**src/rtl/icache_pkg.sv**
```systemverilog
// ============================================================================
// Module   : icache_pkg
// Brief    : Shared types, widths and PC-split helpers for the instruction cache.
// Revision : 1.0 - initial release
// ============================================================================
`default_nettype none

package icache_pkg;

  localparam int BLOCK_BITS  = 128;
  localparam int WORD_BITS   = 32;
  localparam int OFFSET_BITS = 4;

  typedef enum logic [1:0] {
    IDLE     = 2'd0,
    MEM_READ = 2'd1,
    UPDATE   = 2'd2
  } state_t;

  function automatic logic [31:0] pc_index(input logic [31:0] pc, input int unsigned index_bits);
    return (pc >> OFFSET_BITS) & ((32'd1 << index_bits) - 32'd1);
  endfunction

  function automatic logic [31:0] pc_tag(input logic [31:0] pc, input int unsigned addr_bits,
                                         input int unsigned index_bits);
    return (pc >> (OFFSET_BITS + index_bits)) &
           ((32'd1 << (addr_bits - OFFSET_BITS - index_bits)) - 32'd1);
  endfunction

endpackage

`default_nettype wire

```
**src/rtl/icache_line_store.sv**
```systemverilog
// ============================================================================
// Module   : icache_line_store
// Brief    : Valid/tag/data arrays; one write port, combinational hit and word read.
// Revision : 1.0 - initial release
// ============================================================================
`default_nettype none

module icache_line_store
  import icache_pkg::*;
#(
  parameter int INDEX_BITS = 3,
  parameter int TAG_BITS   = 3
) (
  input  logic                  CLK,
  input  logic                  RESET,
  input  logic                  i_wr_en,
  input  logic [INDEX_BITS-1:0] i_wr_index,
  input  logic [TAG_BITS-1:0]   i_wr_tag,
  input  logic [BLOCK_BITS-1:0] i_wr_data,
  input  logic [INDEX_BITS-1:0] i_rd_index,
  input  logic [TAG_BITS-1:0]   i_rd_tag,
  input  logic [1:0]            i_rd_word,
  output logic                  o_hit,
  output logic [WORD_BITS-1:0]  o_rd_data
);

  localparam int c_lines = 2 ** INDEX_BITS;

  logic [c_lines-1:0]    r_valid;
  logic [TAG_BITS-1:0]   r_tag   [c_lines];
  logic [BLOCK_BITS-1:0] r_data  [c_lines];
  logic [BLOCK_BITS-1:0] w_line;
  logic [WORD_BITS-1:0]  w_word  [4];

  // Only the valid bits need a reset; stale tag/data are masked by valid.
  always_ff @(posedge CLK or negedge RESET) begin
    if (!RESET) begin
      r_valid <= '0;
    end else if (i_wr_en) begin
      r_valid[i_wr_index] <= 1'b1;
    end
  end

  always_ff @(posedge CLK) begin
    if (i_wr_en) begin
      r_tag[i_wr_index]  <= i_wr_tag;
      r_data[i_wr_index] <= i_wr_data;
    end
  end

  assign w_line = r_data[i_rd_index];
  assign o_hit  = r_valid[i_rd_index] && (r_tag[i_rd_index] == i_rd_tag);

  generate
    for (genvar w = 0; w < 4; w++) begin : g_word
      assign w_word[w] = w_line[WORD_BITS*w +: WORD_BITS];
    end
  endgenerate

  assign o_rd_data = w_word[i_rd_word];

endmodule

`default_nettype wire

```
**src/rtl/icache_ctrl.sv**
```systemverilog
// ============================================================================
// Module   : icache_ctrl
// Brief    : Direct-mapped instruction cache controller with block refill FSM.
//            Define ICACHE_STATS_EN to add saturating hit/miss counters.
// Revision : 1.0 - initial release
// ============================================================================
`default_nettype none

module icache_ctrl
  import icache_pkg::*;
#(
  parameter int ADDR_BITS  = 10,
  parameter int INDEX_BITS = 3
) (
  input  logic                    CLK,
  input  logic                    RESET,
  input  logic [31:0]             PC,
  output logic [31:0]             INSTRUCTION,
  output logic                    BUSYWAIT,
  output logic                    mem_read,
  output logic [ADDR_BITS-5:0]    mem_address,
  input  logic [BLOCK_BITS-1:0]   mem_readdata,
  input  logic                    mem_ready
`ifdef ICACHE_STATS_EN
  ,
  output logic [15:0]             hit_count,
  output logic [15:0]             miss_count
`endif
);

  localparam int c_tag_bits = ADDR_BITS - OFFSET_BITS - INDEX_BITS;

  state_t                  r_state;
  logic                    r_mem_read;
  logic [BLOCK_BITS-1:0]   r_fill;
  logic [INDEX_BITS-1:0]   r_index;
  logic [c_tag_bits-1:0]   r_tag;

  logic [INDEX_BITS-1:0]   w_index;
  logic [c_tag_bits-1:0]   w_tag;
  logic                    w_hit;
  logic [WORD_BITS-1:0]    w_word;

  assign w_index = INDEX_BITS'(pc_index(PC, INDEX_BITS));
  assign w_tag   = c_tag_bits'(pc_tag(PC, ADDR_BITS, INDEX_BITS));

  icache_line_store #(
    .INDEX_BITS (INDEX_BITS),
    .TAG_BITS   (c_tag_bits)
  ) u_line_store (
    .CLK        (CLK),
    .RESET      (RESET),
    .i_wr_en    (r_state == UPDATE),
    .i_wr_index (r_index),
    .i_wr_tag   (r_tag),
    .i_wr_data  (r_fill),
    .i_rd_index (w_index),
    .i_rd_tag   (w_tag),
    .i_rd_word  (PC[3:2]),
    .o_hit      (w_hit),
    .o_rd_data  (w_word)
  );

  // Index/tag are captured on miss detection so the fill target cannot move.
  always_ff @(posedge CLK or negedge RESET) begin
    if (!RESET) begin
      r_state    <= IDLE;
      r_mem_read <= 1'b0;
      r_fill     <= '0;
      r_index    <= '0;
      r_tag      <= '0;
    end else begin
      case (r_state)
        IDLE: begin
          if (!w_hit) begin
            r_state    <= MEM_READ;
            r_mem_read <= 1'b1;
            r_index    <= w_index;
            r_tag      <= w_tag;
          end
        end
        MEM_READ: begin
          if (mem_ready) begin
            r_fill     <= mem_readdata;
            r_mem_read <= 1'b0;
            r_state    <= UPDATE;
          end
        end
        UPDATE: begin
          r_state <= IDLE;
        end
        default: begin
          r_state    <= IDLE;
          r_mem_read <= 1'b0;
        end
      endcase
    end
  end

  assign BUSYWAIT    = (r_state != IDLE) || !w_hit;
  assign INSTRUCTION = BUSYWAIT ? 32'h0 : w_word;
  assign mem_read    = r_mem_read;
  assign mem_address = {r_tag, r_index};

`ifdef ICACHE_STATS_EN
  logic [15:0] r_hit_count;
  logic [15:0] r_miss_count;

  always_ff @(posedge CLK or negedge RESET) begin
    if (!RESET) begin
      r_hit_count  <= '0;
      r_miss_count <= '0;
    end else if (r_state == IDLE) begin
      if (w_hit && (r_hit_count != 16'hFFFF)) begin
        r_hit_count <= r_hit_count + 16'd1;
      end
      if (!w_hit && (r_miss_count != 16'hFFFF)) begin
        r_miss_count <= r_miss_count + 16'd1;
      end
    end
  end

  assign hit_count  = r_hit_count;
  assign miss_count = r_miss_count;
`endif

endmodule

`default_nettype wire

```
**config.mk**
```make
export PLATFORM = asap7
export DESIGN_NAME = icache_ctrl
export DESIGN_NICKNAME = d
export VERILOG_FILES = /design/src/rtl/icache_pkg.sv /design/src/rtl/icache_line_store.sv /design/src/rtl/icache_ctrl.sv
export SDC_FILE = /design/constraint.sdc
export NUM_CORES = 1
export LEC_CHECK = 0
export ABC_AREA = 1
export BUFFER_PORTS_ARGS = -buffer_cell BUFx2_ASAP7_75t_R
export CELL_PAD_IN_SITES_DETAIL_PLACEMENT = 1
export CELL_PAD_IN_SITES_GLOBAL_PLACEMENT = 2
export CORE_MARGIN = 2
export CORE_UTILIZATION = 40
export CORNER = WC
export CTS_CLUSTER_SIZE = 24
export DETAILED_ROUTE_END_ITERATION = 8
export HOLD_SLACK_MARGIN = 6.0
export PLACE_DENSITY_LB_ADDON = 0.1
export SYNTH_ARGS = -nofsm -noshare
export SYNTH_HDL_FRONTEND = slang
export SYNTH_SLANG_ARGS = --single-unit
```
**constraint.sdc**
```tcl
# times in ps, capacitances in fF
create_clock -name CLK -period 1110 [get_ports CLK]
set_clock_uncertainty 5 [all_clocks]
set_input_delay 55.5 -clock CLK [delete_from_list [all_inputs] [get_ports CLK]]
set_output_delay 55.5 -clock CLK [all_outputs]
set_load 0.5 [all_outputs]
```
==> impl_metrics.json, run 1 <==
{
  "synth_cells": 6098,
  "finalWirelength_um": 21200,
  "data_arrival_time_at_the_worst_slack_endpoint_ps": 770,
  "fp.coreArea_sq_mm": 0.00198,
  "worst_ep_required_time_ps": 1050,
  "placed_cell_area_sq_um": 804,
  "cts_tree": "built",
  "fin_cells": 7035,
  "layout_cell_share_with_drive_strength_beyond_1": 0.251,
  "min_path_type": "primary input to flop",
  "dominantRegCellSynth": "DFFHQNx1_ASAP7_75t_R",
  "layout.cell_area.non_filler_sq_um": 876,
  "yosys.area.top_type": "DFFHQNx1_ASAP7_75t_R",
  "timing.final.max_slew_violations": 0,
  "synth_most_common_cell": "AO21x1_ASAP7_75t_R",
  "drcViolationCount": 0,
  "rows": 164,
  "holdWs_ps": 25.7,
  "route.antenna.remaining_nets": 0,
  "syn_avg_cell_area_sq_um": 0.131,
  "yosys.cell_types.count": 30,
  "flow.area_growth_from_synthesis_pct": 9.80,
  "post-dp-hpwl_um": 13200,
  "n_antenna_cell": 0,
  "reg2reg_slack_ps": 415,
  "setup.worst_path.start_class": "primary input",
  "floorplan.io_pins": 203,
  "vias": 54800,
  "insertion_delay_ps": 132,
  "number_of_fill_cells_in_the_layout": 12200,
  "numCtsBuffers": 73,
  "netlist_top_cells_area": "DFFHQNx1_ASAP7_75t_R (38%), AO21x1_ASAP7_75t_R (16%), NOR2x1_ASAP7_75t_R (8.7%), OA21x2_ASAP7_75t_R (7.0%), DFFASRHQNx1_ASAP7_75t_R (6.9%)",
  "grt_pass1_wl_um": 30900,
  "clock-root-buffer": "BUFx16f_ASAP7_75t_R",
  "power.leakage_uw": 9.70,
  "io_buffer_count": 178,
  "synth.ff_latch_count": 1193,
  "detailroute.wirelength.m4_um": 968,
  "violation_count_after_the_first_detailed_route_iteration": 1017,
  "timing.final.crit_share": 0.748,
  "final-setup-viol-count": 0,
  "leading_cell_types_by_count_after_synthesis": "AO21x1_ASAP7_75t_R (1496), DFFHQNx1_ASAP7_75t_R (1048), NOR2x1_ASAP7_75t_R (790)",
  "drtPass1Iterations": 4,
  "power_density_mw_per_mm2": 5280,
  "irDropWorstVdd_uv": 1660,
  "numPlacedInstances": 6465,
  "grt_pass1_vias": 50700,
  "fin_setup_tns_ps": 0,
  "die_area_sq_mm": 0.00237,
  "cts.reportedPaths.clkPinSlew_ps": 22,
  "yosys_warnings": 1,
  "m3_length_um": 10300,
  "hold_viol": 0,
  "cts.sink_count": 1193,
  "synth-async-reset-ratio": 0.122,
  "path_class": "primary input to output port",
  "max_freq_mhz": 1200,
  "grt_max_degree": 72,
  "clk_path_buf_depth": 3,
  "cap_viol_max_count": 0,
  "post-synth-top-area-fraction": 0.383,
  "route.detailed.vias_per_inst": 7.79,
  "remaining_global_route_overflow": 0,
  "initial_utilization": 0.404,
  "grt_util_all_layers": 0.105,
  "synth_seq_area_share": 0.452,
  "place.gp.congestion": 0.554,
  "die_w_um": 48.7,
  "critical_path.max_fanout": 50,
  "netlist_area_before_placement_sq_um": 798,
  "finalWorstPathRequiredPeriod_ps": 831,
  "max_slew.worst_pin.slew_ps": 260,
  "nets": 6731,
  "dieHeight_um": 48.7,
  "slew_headroom": 0.187,
  "run_status": "finished clean",
  "clock_tree.htree_level_count": 3,
  "wl_per_cell_um": 3.02,
  "route.layer.m2.wl_um": 9630,
  "rsz0062_at_grt": "no",
  "crit_path_end_kind": "output port"
}
cells in the final DEF (no fill, tap or decap), types with 86 or more instances in the layout:
| cell | count |
|---|---|
| AND2x2_ASAP7_75t_R | 143 |
| AO21x1_ASAP7_75t_R | 1496 |
| AOI21x1_ASAP7_75t_R | 293 |
| BUFx2_ASAP7_75t_R | 666 |
| DFFASRHQNx1_ASAP7_75t_R | 145 |
| DFFHQNx1_ASAP7_75t_R | 1048 |
| INVx1_ASAP7_75t_R | 242 |
| NAND2x1_ASAP7_75t_R | 628 |
| NOR2x1_ASAP7_75t_R | 790 |
| OA21x2_ASAP7_75t_R | 550 |
| OAI21x1_ASAP7_75t_R | 86 |
| TIEHIx1_ASAP7_75t_R | 145 |
worst paths after layout:
path	from	end	depth (start not counted)
min in group asynchronous	RESET	r_fill[61]	5
max in group asynchronous	RESET	r_fill[11]	7
worst min register to register	u_line_store.r_valid[5]	u_line_store.r_valid[5]	1
worst min-delay path	mem_readdata[81]	r_fill[81]	5
worst max register to register	r_state[1]	u_line_store.r_data[1][37]	8
worst max-delay path	PC[4]	INSTRUCTION[2]	12
metrics by stage:
step	setup slack, ps	utilization	total power (uW)
floorplan	647	-	3390
global placement	322	0.407	3580
detailed placement	326	0.407	3590
CTS	299	0.443	4650
global route	254	0.443	4780
finish	279	0.443	4620
state kept, by name, indices dropped and copies added, names as in the netlist:
register / count
u_line_store.r_valid: 8
r_state: 2
mem_read: 1
r_index: 3
r_tag: 3
u_line_store.r_data: 1024
r_fill: 128
u_line_store.r_tag: 24
routing by layer:
layer	global-route usage	up-vias	part of all wire
M2	0.262	31800	0.45
M5	0.0133	0	0.017
M3	0.215	1680	0.48
M1	-	21000	-
M6	0	0	0
M7	0	-	0
M4	0.0159	247	0.046
timing repair:
action | CTS | global route
hold endpoints to repair | 220 | 0
gates resized for setup | 0 | 0
setup buffers | 0 | 0
hold buffers | 439 | 0
logic make-up after synthesis:
logic type	Yosys count	share of synthesized area
other	1	0.0000548
AO/OA/AOI/OAI	2474	0.297
buffers and inverters	741	0.0625
flip-flops	1193	0.452
AND/OR/NAND/NOR	1689	0.188
worst max-delay path, cell delays in order:
cell	delay [ps]
BUFx2_ASAP7_75t_R	20
BUFx8_ASAP7_75t_R	73
BUFx6f_ASAP7_75t_R	94
BUFx3_ASAP7_75t_R	120
AO21x1_ASAP7_75t_R	57
AOI21x1_ASAP7_75t_R	15
OR3x1_ASAP7_75t_R	53
AOI21x1_ASAP7_75t_R	57
OAI21x1_ASAP7_75t_R	47
NAND2x1_ASAP7_75t_R	48
NOR2x2_ASAP7_75t_R	23
BUFx2_ASAP7_75t_R	37
area by class of cell:
cell class | count | area (sq um) | share of cell area
Timing Repair Buffer | 741 | 57.8 | 0.0660
Inverter | 251 | 11.8 | 0.0134
Tap cell | 411 | 12.0 | 0.0137
Clock buffer | 117 | 39.0 | 0.0445
Clock inverter | 14 | 1.24 | 0.00141
Multi-Input combinational cell | 4163 | 387 | 0.442
Sequential cell | 1193 | 361 | 0.412
Tie cell | 145 | 6.34 | 0.00724
power by group:
| group | internal (uW) | switching [uW] | total [uW] |
|---|---|---|---|
| Combinational | 805 | 644 | 1450 |
| Sequential | 1840 | 344 | 2180 |
| Clock | 617 | 369 | 987 |
No activity file was read; power rests on OpenSTA's default activity.
==> run 2: changes to the inputs <==
- clock period: 1110 -> 810 ps (I/O delays scaled with it)
==> impl_metrics.json, run 2 (synthesis gave the netlist of run 1 again) <==
{
  "run_status": "finished clean",
  "fin_setup_tns_ps": 0,
  "clock-root-buffer": "BUFx16f_ASAP7_75t_R",
  "grt_pass1_vias": 51500,
  "setup.worst_path.start_class": "primary input",
  "fp.coreArea_sq_mm": 0.00198,
  "drtPass1Iterations": 4,
  "irDropWorstVdd_uv": 2010,
  "cts.sink_count": 1193,
  "clock_tree.htree_level_count": 3,
  "dieHeight_um": 48.7,
  "commonest_cells_after_routing_fill_and_taps_aside": "AO21x1_ASAP7_75t_R (1496), DFFHQNx1_ASAP7_75t_R (1048), BUFx2_ASAP7_75t_R (800), NOR2x1_ASAP7_75t_R (790), NAND2x1_ASAP7_75t_R (628)",
  "numCtsBuffers": 73,
  "drcViolationCount": 0,
  "largest_register_ffs": 1024,
  "max_flop_register": "u_line_store.r_data",
  "insertion_delay_ps": 136,
  "final_common_cell": "AO21x1_ASAP7_75t_R",
  "finalWirelength_um": 21600,
  "max_slew.worst_pin.slew_ps": 265,
  "power_uw": 6360,
  "flow.area_growth_from_synthesis_pct": 11.4,
  "wl_per_cell_um": 3.00,
  "rows": 164,
  "min_path_type": "primary input to flop",
  "place.gp.congestion": 0.556,
  "clk_path_buf_depth": 3,
  "power_density_mw_per_mm2": 7150,
  "floorplan.io_pins": 203,
  "route.antenna.remaining_nets": 0,
  "route.detailed.vias_per_inst": 7.70,
  "grt_pass1_wl_um": 31500,
  "biggestRegsByFlops": "u_line_store.r_data (1024), r_fill (128), u_line_store.r_tag (24)",
  "initial_utilization": 0.404,
  "worst_ep_required_time_ps": 765,
  "nets": 6880,
  "route.layer.m2.wl_um": 9580,
  "finalWorstPathRequiredPeriod_ps": 732,
  "m3_length_um": 10500,
  "path_class": "primary input to output port",
  "grt_util_all_layers": 0.107,
  "cts_tree": "built",
  "remaining_global_route_overflow": 0,
  "critical_path.max_fanout": 47,
  "n_antenna_cell": 0,
  "cts.reportedPaths.clkPinSlew_ps": 23,
  "post-dp-hpwl_um": 13500,
  "die_area_sq_mm": 0.00237,
  "data_arrival_time_at_the_worst_slack_endpoint_ps": 687,
  "violation_count_after_the_first_detailed_route_iteration": 1158,
  "detailroute.wirelength.m4_um": 1100,
  "cap_viol_max_count": 0,
  "vias": 55300,
  "max_freq_mhz": 1370,
  "hold_viol": 0,
  "crit_path_end_kind": "output port",
  "slew_headroom": 0.173,
  "maxUsedRoutingLayer": "M5",
  "rsz0062_at_grt": "no",
  "die_w_um": 48.7,
  "layout_cell_share_with_drive_strength_beyond_1": 0.267,
  "timing.final.max_slew_violations": 0,
  "grt_max_degree": 86,
  "timing.final.crit_share": 0.904,
  "power.leakage_uw": 9.92,
  "finish.utilization": 0.450,
  "io_buffer_count": 178,
  "final-setup-viol-count": 0
}
==> run 2: changes by cell type in the layout (fill, tap and decap cells not counted), sizes merged <==
cell / before / now
BUF: 858 / 1011
==> run 2: metrics by stage <==
stage / setup slack (ps) / area, sq um / hold slack [ps] / std cells
floorplan: 347 / 804 / 7.25 / 6242
global placement: 108 / 809 / 57.5 / 6514
detailed placement: 119 / 809 / 57.3 / 6514
CTS: 90.9 / 889 / 12.3 / 7188
global route: 46.8 / 889 / 22.7 / 7188
finish: 77.6 / 889 / 35.2 / 7188
==> run 2: what timing repair did <==
item | CTS | global route
hold buffers | 539 | 0
hold endpoints to repair | 281 | 0
setup buffers | 0 | 0
setup endpoints to repair | 0 | 0
==> run 2: cell type report <==
class                   count  area (sq um)
clock inverters            14          1.15
tie cells                 145          6.34
inverters                 251          11.8
well taps                 411          12.0
clock buffers             121          39.3
repair buffers            890          70.4
fillers                 12300          1090
multi-input cells        4163           387
flip-flops and latches   1193           361
==> run 2: final timing paths <==
check | cells past startpoint | end | from | slack, ps
setup / recovery | 13 | INSTRUCTION[30] | PC[5] | 78
hold / removal | 6 | r_fill[127] | mem_readdata[127] | 35
setup reg to reg | 7 | u_line_store.r_data[7][55] | r_state[1] | 191
hold reg to reg | 1 | u_line_store.r_valid[2] | u_line_store.r_valid[2] | 77
max in group asynchronous | 7 | r_fill[15] | RESET | 552
min in group asynchronous | 6 | r_fill[109] | RESET | 52
==> run 2: metal layers <==
metal	GRT usage	vias to the layer above
M7	0	-
M5	0.0126	0
M3	0.221	1661
M6	0	0
M4	0.0185	264
M2	0.263	32100
M1	-	21300
==> run 2: power by group <==
| group | internal [uW] | total, uW | switching [uW] |
|---|---|---|---|
| sequential | 2520 | 2990 | 470 |
| combinational | 1110 | 2010 | 894 |
| clock | 848 | 1350 | 505 |
| total | 4480 | 6360 | 1870 |
==> run 2: worst max-delay path, cell delays in order <==
cell	delay, ps
BUFx2_ASAP7_75t_R	24
BUFx8_ASAP7_75t_R	63
INVx4_ASAP7_75t_R	73
BUFx3_ASAP7_75t_R	74
AOI21x1_ASAP7_75t_R	34
AOI21x1_ASAP7_75t_R	29
NAND2x1_ASAP7_75t_R	21
AOI21x1_ASAP7_75t_R	23
NOR3x1_ASAP7_75t_R	41
NAND3x2_ASAP7_75t_R	43
BUFx6f_ASAP7_75t_R	61
NOR2x2_ASAP7_75t_R	44
BUFx2_ASAP7_75t_R	41
==> run 3: changes to the inputs <==
- BUFFER_PORTS_ARGS: -buffer_cell BUFx2_ASAP7_75t_R -> default
- DONT_BUFFER_PORTS: default -> 1
- SYNTH_HIERARCHICAL: default -> 1
- SYNTH_MINIMUM_KEEP_SIZE: default -> 0
- clock period: 810 -> 920 ps (I/O delays scaled with it)
==> impl_metrics.json, run 3 <==
{
  "synth_seq_area_share": 0.405,
  "numCtsBuffers": 75,
  "final-setup-viol-count": 0,
  "power_density_mw_per_mm2": 6470,
  "placed_cell_area_sq_um": 879,
  "dominantRegCellSynth": "DFFHQNx1_ASAP7_75t_R",
  "vias": 56500,
  "netlist_area_before_placement_sq_um": 891,
  "data_arrival_time_at_the_worst_slack_endpoint_ps": 759,
  "grt_max_degree": 176,
  "timing.critical_path.slowest_stage_cell": "NOR2x1_ASAP7_75t_R",
  "slew_headroom": 0.128,
  "detailroute.wirelength.m4_um": 1010,
  "n_antenna_cell": 0,
  "hold_viol": 0,
  "m3_length_um": 10600,
  "leading_cell_types_by_count_after_synthesis": "NOR2x1_ASAP7_75t_R (1081), DFFHQNx1_ASAP7_75t_R (1048), AO21x1_ASAP7_75t_R (1015)",
  "insertion_delay_ps": 134,
  "wl_per_cell_um": 2.97,
  "finalWirelength_um": 22300,
  "route.detailed.vias_per_inst": 7.54,
  "commonest_cells_after_routing_fill_and_taps_aside": "NOR2x1_ASAP7_75t_R (1081), DFFHQNx1_ASAP7_75t_R (1048), AO21x1_ASAP7_75t_R (1015), BUFx2_ASAP7_75t_R (695), OAI21x1_ASAP7_75t_R (493)",
  "violation_count_after_the_first_detailed_route_iteration": 897,
  "maxUsedRoutingLayer": "M5",
  "irDropWorstVdd_uv": 2410,
  "synth_cells": 6517,
  "final_common_cell": "NOR2x1_ASAP7_75t_R",
  "rows": 174,
  "flow.area_growth_from_synthesis_pct": 8.49,
  "post-synth-top-area-fraction": 0.343,
  "clock-root-buffer": "BUFx16f_ASAP7_75t_R",
  "timing.critical_path.buf_inv": 6,
  "cts.reportedPaths.clkPinSlew_ps": 21,
  "nets": 7163,
  "syn_avg_cell_area_sq_um": 0.137,
  "largest_register_ffs": 1024,
  "initial_utilization": 0.402,
  "io_buffer_count": 0,
  "cap_viol_max_count": 0,
  "grt_util_all_layers": 0.100,
  "layout.cell_area.non_filler_sq_um": 967,
  "remaining_global_route_overflow": 0,
  "clk_path_buf_depth": 3,
  "max_flop_register": "u_line_store/r_data",
  "critical_path.cell_chain": "BUFx24 -> BUFx24 -> CKINVDCx14 -> NAND2x1 -> NAND2x1 -> INVx1 -> NOR2x1 -> OAI21x1 -> NAND2x1 -> NAND2x1 -> NOR2x1 -> INVx1 -> NOR2x1 -> BUFx6f -> AND2x2",
  "clock_tree.htree_level_count": 3,
  "place.gp.congestion": 0.552,
  "biggestRegsByFlops": "u_line_store/r_data (1024), r_fill (128), u_line_store/r_tag (24)",
  "min_path_type": "primary input to flop",
  "grt_pass1_wl_um": 32600,
  "yosys.area.top_type": "DFFHQNx1_ASAP7_75t_R",
  "die_area_sq_mm": 0.00262,
  "critical-path-top-delay-family": "simple AND/OR/NAND/NOR gates",
  "dieHeight_um": 51.2,
  "synth.ff_latch_count": 1193,
  "netlist_top_cells_area": "DFFHQNx1_ASAP7_75t_R (34%), NOR2x1_ASAP7_75t_R (11%), AO21x1_ASAP7_75t_R (10%), OAI21x1_ASAP7_75t_R (6.5%), DFFASRHQNx1_ASAP7_75t_R (6.2%)",
  "finalWorstPathRequiredPeriod_ps": 810,
  "fp.coreArea_sq_mm": 0.00221,
  "layout_cell_share_with_drive_strength_beyond_1": 0.275,
  "cts.sink_count": 1193,
  "floorplan.io_pins": 203,
  "setup.worst_path.start_class": "primary input",
  "route.layer.m2.wl_um": 10300,
  "max_freq_mhz": 1230,
  "max_slew.worst_pin.slew_ps": 279,
  "drcViolationCount": 0,
  "cts-hold-fix-buffers": 635,
  "power.leakage_uw": 10.3,
  "path_class": "primary input to output port",
  "critical_path.max_stage_delay_ps": 118,
  "timing.final.crit_share": 0.881,
  "synth_most_common_cell": "NOR2x1_ASAP7_75t_R",
  "route.antenna.remaining_nets": 0,
  "drtPass1Iterations": 4,
  "critical_path.max_fanout": 68,
  "cts_tree": "built",
  "run_status": "finished clean",
  "crit_path_end_kind": "output port",
  "post-dp-hpwl_um": 13400,
  "yosys.cell_types.count": 33,
  "die_w_um": 51.2,
  "timing.final.max_slew_violations": 0,
  "timing.critical_path.mode_cell": "NAND2x1_ASAP7_75t_R",
  "rsz0062_at_grt": "no",
  "synth-async-reset-ratio": 0.122,
  "grt_pass1_vias": 53200,
  "worst_ep_required_time_ps": 869,
  "fin_setup_tns_ps": 0,
  "yosys_warnings": 33,
  "post-cts-setup-buffers": 0
}
run 3: changes by cell type after synthesis, moves of 104 or more:
cell                  delta
AOI211x1_ASAP7_75t_R   +173
AND2x2_ASAP7_75t_R     +236
NAND2x1_ASAP7_75t_R    -224
AO21x1_ASAP7_75t_R     -481
NAND2x2_ASAP7_75t_R    +148
BUFx3_ASAP7_75t_R      +197
NOR2x1_ASAP7_75t_R     +291
NAND3x2_ASAP7_75t_R    +119
BUFx2_ASAP7_75t_R      -233
OAI21x1_ASAP7_75t_R    +407
OR2x2_ASAP7_75t_R      +104
OA21x2_ASAP7_75t_R     -287
run 3: worst paths after layout:
kind | from | to | slack, ps | depth (start not counted)
hold / removal | mem_readdata[87] | r_fill[87] | 28 | 6
max in group asynchronous | RESET | r_fill[99] | 609 | 8
min in group asynchronous | RESET | r_fill[24] | 36 | 6
hold reg to reg | u_line_store/r_valid[2] | u_line_store/r_valid[2] | 81 | 1
setup reg to reg | r_state[0] | u_line_store/r_data[4][114] | 245 | 8
setup / recovery | PC[5] | INSTRUCTION[31] | 110 | 15
run 3: where the power goes:
group	switching [uW]	internal, uW
Clock	447	751
Combinational	1140	1160
Sequential	389	2350
run 3: worst reg2reg max path, stage by stage (launching register included):
cell	delay, ps
DFFASRHQNx1_ASAP7_75t_R	118
INVx2_ASAP7_75t_R	37
NOR2x1_ASAP7_75t_R	30
INVx1_ASAP7_75t_R	26
NOR2x1_ASAP7_75t_R	27
AND3x1_ASAP7_75t_R	131
BUFx5_ASAP7_75t_R	157
NOR2x1_ASAP7_75t_R	87
AO21x1_ASAP7_75t_R	41
run 3: layout make-up:
type                            count  area [sq um]
Tap cell                          436          12.7
Sequential cell                  1193           361
Fill cell                       13200          1250
Clock inverter                     12          1.18
Tie cell                          145          6.34
Multi-Input combinational cell   4463           466
Timing Repair Buffer              783          64.7
Clock buffer                      120          39.5
Inverter                          339          15.7
run 3: kinds of logic (layout without fill, tap and decap cells):
family,Yosys count,after routing,share of synthesized area
simple gates,2261,2261,0.260
buf+inv,859,1254,0.0722
flops,1193,1193,0.405
compound gates,2202,2202,0.262
other cells,2,145,0.0000982
run 3: per-layer routing:
metal	GRT usage	up-vias
M4	0.0149	226
M5	0.0118	0
M7	0	-
M1	-	22000
M2	0.257	32700
M6	0	0
M3	0.202	1528
run 3: stage by stage:
stage | setup WS (ps) | cells | hold slack, ps | total power, uW | util
2_1_floorplan | 410 | 6660 | 12.8 | 4760 | -
3_3_place_gp | 150 | 6722 | 43.6 | 4940 | 0.397
3_5_place_dp | 141 | 6722 | 43.4 | 4960 | 0.397
4_1_cts | 130 | 7489 | 6.02 | 6280 | 0.436
5_1_grt | 77.9 | 7491 | 14.3 | 6480 | 0.436
6_report | 110 | 7491 | 28.1 | 6250 | 0.436
